**src/rtl/instr_fetch_mem_pkg.sv**
```systemverilog
// Shared types and default geometry for the loadable instruction memory.
// Latency: n/a (types and constants only).
// Backpressure: n/a.
package instr_fetch_mem_pkg;

  // Default geometry: 4-bit cells, 16-bit instructions, 64 cells.
  localparam int IMEM_CELL_W = 4;
  localparam int IMEM_WORD_W = 16;
  localparam int IMEM_DEPTH  = 64;
  localparam logic [IMEM_WORD_W-1:0] IMEM_NOP = 16'h0000;

  // LOAD blocks fetches until the loader signals completion.
  // RUN serves fetches and still accepts loader writes for patching.
  typedef enum logic [0:0] {
    IMEM_S_LOAD = 1'b0,
    IMEM_S_RUN  = 1'b1
  } imem_state_e;

endpackage

```
**src/rtl/instr_fetch_mem_cell_array.sv**
```systemverilog
// DEPTH x CELL_W cell storage: one write port, one CPW-cell combinational read.
// Latency: write lands at the clock edge; read is combinational (old data in write cycle).
// Backpressure: none, every enabled write is taken.
// Ports: clk; we_i/waddr_i/wdata_i write port; raddr_i base address; rd_dat_o CPW cells,
//   lowest address in the MSBs. No reset: contents survive a system reset.
module imem_cell_array #(
  parameter int    CELL_W    = 4,
  parameter int    DEPTH     = 64,
  parameter int    CPW       = 4,
  parameter string INIT_FILE = ""
) (
  input  logic                         clk,
  input  logic                         we_i,
  input  logic [$clog2(DEPTH)-1:0]     waddr_i,
  input  logic [CELL_W-1:0]            wdata_i,
  input  logic [$clog2(DEPTH)-1:0]     raddr_i,
  output logic [CPW*CELL_W-1:0]        rd_dat_o
);

  localparam int AW = $clog2(DEPTH);

  logic [CELL_W-1:0] mem_q [DEPTH];

  always_ff @(posedge clk) begin
    if (we_i) begin
      mem_q[waddr_i] <= wdata_i;
    end
  end

  // Big-endian gather; the index wraps modulo DEPTH, which only matters for
  // out-of-range bases whose data the top level replaces with a NOP anyway.
  always_comb begin
    rd_dat_o = '0;
    for (int i = 0; i < CPW; i++) begin
      rd_dat_o[(CPW-1-i)*CELL_W +: CELL_W] = mem_q[raddr_i + AW'(i)];
    end
  end

endmodule

```
**src/rtl/instr_fetch_mem.sv**
```systemverilog
// Loadable instruction memory with a registered fetch port between the PC and IF/ID.
// Latency: one cycle from accepted fetch to if_valid_o/if_instr_o.
// Backpressure: if_ready_o low in LOAD or while stalled; loader writes always accepted.
// Ports: ld_* loader (cell writes, ld_done_i ends boot load); if_req_i/if_addr_i fetch
//   request; if_stall_i holds outputs; if_flush_i kills the in-flight fetch;
//   if_valid_o/if_instr_o/if_fault_o registered fetch result.
module instr_fetch_mem import instr_fetch_mem_pkg::*; #(
  parameter int                 CELL_W      = IMEM_CELL_W,
  parameter int                 WORD_W      = IMEM_WORD_W,
  parameter int                 DEPTH       = IMEM_DEPTH,
  parameter bit                 ALIGN_CHECK = 1'b1,
  parameter logic [WORD_W-1:0]  NOP_WORD    = '0,
  parameter bit                 BOOT_LOAD   = 1'b1,
  parameter string              INIT_FILE   = ""
) (
  input  logic                      clk,
  input  logic                      rst_n,
  input  logic                      ld_valid_i,
  input  logic [$clog2(DEPTH)-1:0]  ld_addr_i,
  input  logic [CELL_W-1:0]         ld_data_i,
  input  logic                      ld_done_i,
  output logic                      ld_ready_o,
  input  logic                      if_req_i,
  input  logic [WORD_W-1:0]         if_addr_i,
  input  logic                      if_stall_i,
  input  logic                      if_flush_i,
  output logic                      if_ready_o,
  output logic                      if_valid_o,
  output logic [WORD_W-1:0]         if_instr_o,
  output logic                      if_fault_o
);

  localparam int CPW = WORD_W / CELL_W;
  localparam int AW  = $clog2(DEPTH);
  // First base address whose last cell would fall past the end of the array.
  localparam logic [WORD_W-1:0] ADDR_LIMIT = WORD_W'(DEPTH - CPW + 1);

  imem_state_e       state_q, state_d;
  logic              vld_q, vld_d;
  logic [WORD_W-1:0] instr_q, instr_d;
  logic              fault_q, fault_d;

  logic              fetch_acc;
  logic              range_err;
  logic              align_err;
  logic              mem_we;
  logic [WORD_W-1:0] rd_dat;

  assign ld_ready_o = (state_q == IMEM_S_LOAD) || (state_q == IMEM_S_RUN);
  assign if_ready_o = (state_q == IMEM_S_RUN) && !if_stall_i;
  assign fetch_acc  = if_req_i && if_ready_o;

  // Full-width compare so upper PC bits cannot alias into the array.
  assign range_err = (if_addr_i >= ADDR_LIMIT);
  assign align_err = ALIGN_CHECK && ((if_addr_i % WORD_W'(CPW)) != '0);

  // Gating with rst_n drops a write that coincides with reset assertion.
  assign mem_we = ld_valid_i && ld_ready_o && rst_n;

  imem_cell_array #(
    .CELL_W    (CELL_W),
    .DEPTH     (DEPTH),
    .CPW       (CPW),
    .INIT_FILE (INIT_FILE)
  ) u_cells (
    .clk      (clk),
    .we_i     (mem_we),
    .waddr_i  (ld_addr_i),
    .wdata_i  (ld_data_i),
    .raddr_i  (if_addr_i[AW-1:0]),
    .rd_dat_o (rd_dat)
  );

  always_comb begin
    state_d = state_q;
    if (state_q == IMEM_S_LOAD && ld_done_i) begin
      state_d = IMEM_S_RUN;
    end
  end

  // Flush beats stall; stall beats a new fetch (none is accepted anyway).
  always_comb begin
    vld_d   = vld_q;
    instr_d = instr_q;
    fault_d = fault_q;
    if (if_flush_i) begin
      vld_d   = 1'b0;
      fault_d = 1'b0;
    end else if (if_stall_i) begin
      vld_d   = vld_q;
    end else if (fetch_acc) begin
      vld_d   = 1'b1;
      fault_d = range_err || align_err;
      instr_d = (range_err || align_err) ? NOP_WORD : rd_dat;
    end else begin
      vld_d   = 1'b0;
      fault_d = 1'b0;
    end
  end

  always_ff @(posedge clk or negedge rst_n) begin
    if (!rst_n) begin
      state_q <= BOOT_LOAD ? IMEM_S_LOAD : IMEM_S_RUN;
      vld_q   <= 1'b0;
      instr_q <= NOP_WORD;
      fault_q <= 1'b0;
    end else begin
      state_q <= state_d;
      vld_q   <= vld_d;
      instr_q <= instr_d;
      fault_q <= fault_d;
    end
  end

  assign if_valid_o = vld_q;
  assign if_instr_o = instr_q;
  assign if_fault_o = fault_q;

endmodule

```
**config.mk**
```make
export PLATFORM = ihp-sg13g2
export DESIGN_NAME = instr_fetch_mem
export DESIGN_NICKNAME = d
export VERILOG_FILES = /design/src/rtl/instr_fetch_mem_pkg.sv /design/src/rtl/instr_fetch_mem_cell_array.sv /design/src/rtl/instr_fetch_mem.sv
export SDC_FILE = /design/constraint.sdc
export NUM_CORES = 1
export LEC_CHECK = 0
export BUFFER_PORTS_ARGS = -buffer_cell sg13g2_buf_2
export CORE_MARGIN = 22
export CORE_UTILIZATION = 45
export CTS_CLUSTER_DIAMETER = 200
export DETAILED_ROUTE_END_ITERATION = 10
export MAX_ROUTING_LAYER = Metal4
export PLACE_DENSITY = 0.72
export SETUP_SLACK_MARGIN = 0.3
export SYNTH_ARGS = -nofsm -noshare
export SYNTH_HDL_FRONTEND = slang
export SYNTH_SLANG_ARGS = --single-unit
```
**constraint.sdc**
```tcl
create_clock -name clk -period 2.1 [get_ports clk]
set_input_delay 0.105 -clock clk [delete_from_list [all_inputs] [get_ports clk]]
set_output_delay 0.105 -clock clk [all_outputs]
set_load 0.01 [all_outputs]
```
==> results of run 1 <==
[power breakdown]
part / switching [W] / total (W) / internal, W
sequential: 0.000332 / 0.00796 / 0.00763
combinational: 0.00106 / 0.00198 / 0.000926
clock: 0.00167 / 0.00513 / 0.00346
total: 0.00305 / 0.0151 / 0.0120
[synth_stat cells (42+ instances only)]
master,number,area [um2]
mux2_1,396,7190
dfrbpq_1,275,13500
o21ai_1,167,1520
nor2_1,165,1200
nand2_1,131,951
buf_1,86,624
mux4_1,81,3090
a21oi_1,78,708
nand3_1,55,499
and2_1,45,408
buf_8,45,1060
nand2b_1,45,408
buf_2,43,390
a22oi_1,42,456
[stage by stage]
step	total power [W]	instances
CTS	0.0150	2320
floorplan	0.00934	2176
global placement	0.00983	2269
detailed placement	0.00988	2269
finish	0.0151	2330
global route	0.0154	2330
[path summary, 6_finish.rpt]
check,end,startpoint,depth (start not counted),slack [ns]
worst max-delay path,if_instr_o[8]$_DFFE_PN0P_,if_addr_i[3],11,0.31
worst min-delay path,if_fault_o$_DFFE_PN0P_,if_flush_i,4,0.07
min in group asynchronous,if_instr_o[13]$_DFFE_PN0P_,rst_n,2,0.41
worst min register to register,if_fault_o$_DFFE_PN0P_,if_fault_o$_DFFE_PN0P_,2,0.31
max in group asynchronous,if_instr_o[3]$_DFFE_PN0P_,rst_n,3,1.40
worst max register to register,if_instr_o[11]$_DFFE_PN0P_,state_q$_DFFE_PN0P_,8,0.64
[critical path, stage by stage]
cell      delay, ns
buf_2          0.12
buf_1          0.18
buf_1          0.23
nand2b_1       0.32
buf_8          0.17
o21ai_1        0.06
a22oi_1        0.14
o21ai_1        0.09
a21oi_1        0.14
nand3_1        0.22
o21ai_1        0.14
[per-layer routing]
metal,vias to the layer above,wire [um]
Metal5,-,0
Metal4,0,8800
Metal3,1271,46500
Metal2,8176,40800
Metal1,7736,-
[flip-flops by register name, summed over array words and instances, names as in the netlist]
name,count
if_valid_o,1
u_cells.mem_q,256
if_instr_o,16
state_q,1
if_fault_o,1
[kinds of logic (layout without fill, tap and decap cells)]
logic type      count (synthesis)  after routing  share of synthesized area (%)
compound gates                329            329                           9.30
mux                           477            477                           29.2
xor+xnor                       19             19                          0.785
simple gates                  577            577                           14.0
flops                         275            275                           38.3
buf+inv                       242            396                           8.38
other cells                     1            257                         0.0206
[area by class of cell]
cell class / count / area (um2)
sequential: 275 / 13500
clock buffer: 50 / 2270
fill: 4301 / 38000
timing repair buffer: 318 / 2600
inverter: 28 / 165
multi-input combinational: 1402 / 18700
tie: 257 / 1870
[repair_timing]
item	CTS	global route
setup buffers	0	10
endpoints found under the hold margin	1	0
hold buffers	1	0
setup endpoints to repair	0	1
==> summary.txt, run 1 <==
Setup path
  • CP Data Required Time: 2.23 ns
  • Worst Path Max Fanout: 8
  • Startpoint types: input pin
  • Data arrival, critical path: 1.92 ns
  • Setup crit end kind: register
  • Critical Setup Path Class: in2reg

Place
  • Hpwl dp: 76.4 mm
  • Port-buffer cells: 51
  • Setup WS pre-CTS: ~0.13 ns
  • Routability Congestion: 0.837
  • Placed Instance Area: about 37,000 um2

CTS
  • PostCTS Resize Cnt: 0
  • Worst skew pair latency: 0.27 ns
  • Clock Pin Slew Worst Setup and Hold Paths: ~0.03 ns
  • Clock sink total: 275
  • Root Buffer: buf_16
  • Clock tree buffer depth: 3
  • CTS Buf Count: 44
  • CTS tree: built
  • H-Tree Depth: 3

Route
  • TritonRoute pass-1 iters: 5
  • Wire length per cell: 41.3 um
  • Routed WL: about 96 mm
  • Antenna-violating nets left: 0
  • Vias post-DR: 17,183
  • Residual DRC count: 0
  • Vias/cell: 7.37
  • 1st-iter DRT viols: 1,780

Timing
  • Setup violators final: 0
  • Final Critical Period: 1.79 ns
  • Max-fanout violation count: 0
  • RSZ-0062 raised after global routing: no
  • Final slew viol count: 0
  • Fmax: 0.557 GHz
  • Actual slew at the worst max-slew pin: 0.520 ns
  • Final hold vios: 0
  • Skew final: 0.00917 ns
  • Setup TNS: 0 ns
  • Period utilization: 85.4%
  • Max_slew headroom: approximately four fifths
  • Final setup margin: 0.306 ns
  • Fin Hold WS: 0.0705 ns

Cells and area
  • P&R area growth vs syn: 11.2%
  • Total inserted antenna cells: 0
  • Final core utilization: 50.7%
  • Final #Nets: 2,359
  • Design area: around 39,000 um2
  • Commonest non-fill, non-tap cell in the layout: mux2_1
  • Commonest non-fill, non-tap cells in the layout: mux2_1 (396), dfrbpq_1 (275), tiehi (257)
  • Ratio of cells with drive above 1 in the final layout: approximately 8.2%

Floorplanning
  • Initial Util: roughly 46%
  • Well tap count: 0
  • Die Width: 324 um
  • Die area: 105,000 um2
  • Ports: 53
  • # rows: 73
  • Die extent in y: 324 um
  • Core Region: 77,100 um2

Power and ir drop
  • Power Dens Cells: 385 nW/um2
  • IR drop worst, VDD: 25,500 uV
  • Leakage: 2600 nW

Global route
  • Initial antenna violation count: 1
  • Vias in the first global route: about 17,000
  • Metal2 Use GR: 26.5%
  • Largest net degree at the start of global routing: 9
  • Global Route Usage Sum: 16.4%
  • Metal4 usage: 0.758%
  • Metal3 Usage GRT: 20.7%
  • Global-route wire length before repair: around 140 mm
  • Overflow after GRT: 0
  • Gr busiest metal: Metal2

Hold path
  • Worst Hold Class: in2reg

Yosys
  • Post-Syn Instances: 1,920
  • Syn Area/Cell: 18.3 um2
  • Ys flop type: dfrbpq_1
  • Mapped Area: 35,200 um2
  • FF+latch count, synth: 275
  • Total number of yosys warnings: 1
  • Seq/Total Area, Yosys: 38.3%
  • Post-synthesis cell type count: 39

Run
  • Max-Cap Viols: 0

Run status
  • Status: completed
(Power assumes the default switching activity.)
==> run 2: changes to the inputs <==
clock period = 1.9 ns   (was 2.1 ns; I/O delays follow)
==> run 2 against run 1 <==
  * Via count fell by 0.58%
  * Combinational power rose by 12%
  * Highest routed layer unchanged
  * Total power rose by 11%
  * Routed wire length fell by 0.60%
  * Critical path type unchanged
  * First-iteration DRC count fell by 5.2%
  * Clock skew rose by 0.0017 ns
  * Cell count rose by 0.77%
  * Utilization rose by 0.37 points
  * Design area rose by 0.72%
==> summary.txt, run 2 (same netlist as run 1, synthesis figures left out) <==
Cells and area
  • Commonest non-fill, non-tap cells in the layout: mux2_1 (396), dfrbpq_1 (275), tiehi (257)
  • Total inserted antenna cells: 0 (unchanged)
  • P&R area growth vs syn: 12.0%
  • Final #Nets: 2,377 (+0.76%)
  • Commonest non-fill, non-tap cell in the layout: mux2_1
  • Largest register FFs: 256 (unchanged)
  • Largest reg by FF count: u_cells.mem_q
  • Layout Cells excl Fill: 2,348 (+0.77%)
  • Ratio of cells with drive above 1 in the final layout: 9.03% (+0.83 points)
  • Final core utilization: 51.1% (+0.37 points)

Timing
  • Final Critical Period: 1.60 ns
  • Final slew viol count: 0 (unchanged)
  • Max-fanout violation count: 0 (unchanged)
  • Final hold vios: 0 (unchanged)
  • Setup TNS: 0 ns (unchanged)
  • Fin Hold WS: 0.0643 ns (-0.00616 ns)
  • Max_slew headroom: 81.9% (+2.6 points)
  • Setup violators final: 0 (unchanged)
  • RSZ-0062 raised after global routing: no
  • Actual slew at the worst max-slew pin: 0.453 ns (-0.0660 ns)
  • Skew final: 0.0108 ns (+0.00167 ns)
  • Fmax: 0.624 GHz
  • Period utilization: 84.4%

Setup path
  • CP Data Required Time: 2.04 ns (-0.19 ns)
  • Reg-to-Reg Start: state_q$_DFFE_PN0P_
  • Startpoint types: input pin
  • Worst stage delay on the critical path: 0.27 ns (-0.05 ns)
  • Critical Path, Cell by Cell: buf_2 -> buf_1 -> nand4_1 -> buf_1 -> a21oi_1 -> nor3_1 -> nand3b_1 -> nand3_1 -> o21ai_1
  • Highest-delay cell along the critical path: nand4_1
  • Setup crit end kind: register
  • FF-to-FF End: if_instr_o[9]$_DFFE_PN0P_
  • CP most frequent cell: buf_1
  • Critical Setup Path Class: in2reg
  • CP startpoint: if_addr_i[2]
  • WP buf/inv: 3 (-1)
  • Data arrival, critical path: 1.74 ns (-0.18 ns)
  • Largest delay share family, worst path: simple AND/OR/NAND/NOR gates
  • Worst R2R Path Depth: 7 (-1)
  • Reg2Reg Setup Slack: 0.42 ns (-0.22 ns)
  • Worst Path Max Fanout: 8 (unchanged)

Route
  • Residual DRC count: 0 (unchanged)
  • Routed Metal2 length: 40.5 mm (-0.75%)
  • 1st-iter DRT viols: 1,688 (-5.2%)
  • Wire length per cell: 40.7 um (-1.4%)
  • WL Metal4: 8.90 mm (+1.1%)
  • Vias/cell: 7.28 (-1.3%)
  • Metal3 wire len: 46.1 mm (-0.78%)
  • Routed WL: 95.6 mm (-0.60%)
  • Vias post-DR: 17,084 (-0.58%)
  • TritonRoute pass-1 iters: 7 (+2)
  • Antenna-violating nets left: 0 (unchanged)

CTS
  • Clock sink total: 275 (unchanged)
  • Clock tree buffer depth: 3 (unchanged)
  • Root Buffer: buf_16
  • H-Tree Depth: 3 (unchanged)
  • Worst skew pair latency: 0.28 ns (about the same)
  • Clock Pin Slew Worst Setup and Hold Paths: 0.03 ns (about the same)
  • PostCTS Resize Cnt: 0 (unchanged)
  • CTS Buf Count: 44 (unchanged)
  • CTS tree: built

Place
  • Routability Congestion: 0.818 (-2.3%)
  • Inst Count DP: 2,295 (+1.1%)
  • Port-buffer cells: 51 (unchanged)
  • Hpwl dp: 76.7 mm (+0.32%)

Global route
  • Global Route Usage Sum: 16.2% (-0.14 points)
  • Initial antenna violation count: 0 (-1)
  • Overflow after GRT: 0 (unchanged)
  • Largest net degree at the start of global routing: 9 (unchanged)
  • Global-route wire length before repair: 137 mm (-0.98%)
  • Vias in the first global route: 16,692 (-0.66%)

Hold path
  • HP Start: if_flush_i
  • Hold path cells: 4 (unchanged)
  • Worst Hold Class: in2reg
  • WHS Endpoint: if_fault_o$_DFFE_PN0P_

Floorplanning
  • Initial Util: 45.6% (unchanged)
  • Ports: 53 (unchanged)
  • Die Width: 324 um (unchanged)
  • Core Region: 77,100 um2 (unchanged)
  • # rows: 73 (unchanged)
  • Die extent in y: 324 um (unchanged)
  • Die area: 105,000 um2 (unchanged)
  • Well tap count: 0 (unchanged)

Power and ir drop
  • Leakage: 2590 nW (-0.39%)
  • Power Dens Cells: 423 nW/um2 (+9.9%)
  • IR drop worst, VDD: 15,600 uV (-39%)

Run status
  • Status: completed

Run
  • Max-Cap Viols: 0 (unchanged)
[run 2: worst max-delay path by stage]
stage	end	slack [ns]	depth (start not counted)
after floorplan	if_instr_o[2]$_DFFE_PN0P_	0.69	9
after global placement	if_instr_o[10]$_DFFE_PN0P_	0.11	10
after detailed placement	if_instr_o[10]$_DFFE_PN0P_	0.1	10
after CTS	if_instr_o[10]$_DFFE_PN0P_	0.42	10
after global routing	if_instr_o[8]$_DFFE_PN0P_	0.30	12
final	if_instr_o[8]$_DFFE_PN0P_	0.30	9
[run 2: where the power goes]
part / internal (W) / switching [W]
Sequential: 0.00843 / 0.000374
Combinational: 0.00105 / 0.00116
Clock: 0.00382 / 0.00184
[run 2: area by class of cell]
class                      instances  area [um2]
clock buffer                      50        2270
fill                            4250       37700
inverter                          28         165
multi-input combinational       1402       18700
sequential                       275       13500
tie                              257        1870
timing repair buffer             336        2890
[run 2: what timing repair did]
action                                 4_1_cts  5_1_grt
endpoints found under the hold margin        1        0
setup endpoints to repair                    0        1
setup buffers                                0        2
hold buffers                                 1        0
[run 2: metal layers]
layer   vias to the layer above  track usage (%)  share of wire, %
Metal1                     7776                -                 -
Metal2                     8050             26.1                42
Metal3                     1258             20.4                48
Metal4                        0             1.01               9.3
Metal5                        -                -                 0
[run 2: tightest hold or removal path: cells and delay by family]
kind | cells | cell delay, ns
and+or+nand+nor | 1 | 0.04
AOI/OAI and AO/OA | 1 | 0.07
buffers and inverters | 2 | 0.09
[run 2: metrics by stage]
stage | total power [W] | area, um2 | setup slack, ns
2_1_floorplan | 0.0103 | 37000 | 0.689
3_3_place_gp | 0.0109 | 37100 | 0.114
3_5_place_dp | 0.0110 | 37100 | 0.0953
4_1_cts | 0.0166 | 39400 | 0.416
5_1_grt | 0.0170 | 39400 | 0.300
6_report | 0.0167 | 39400 | 0.297
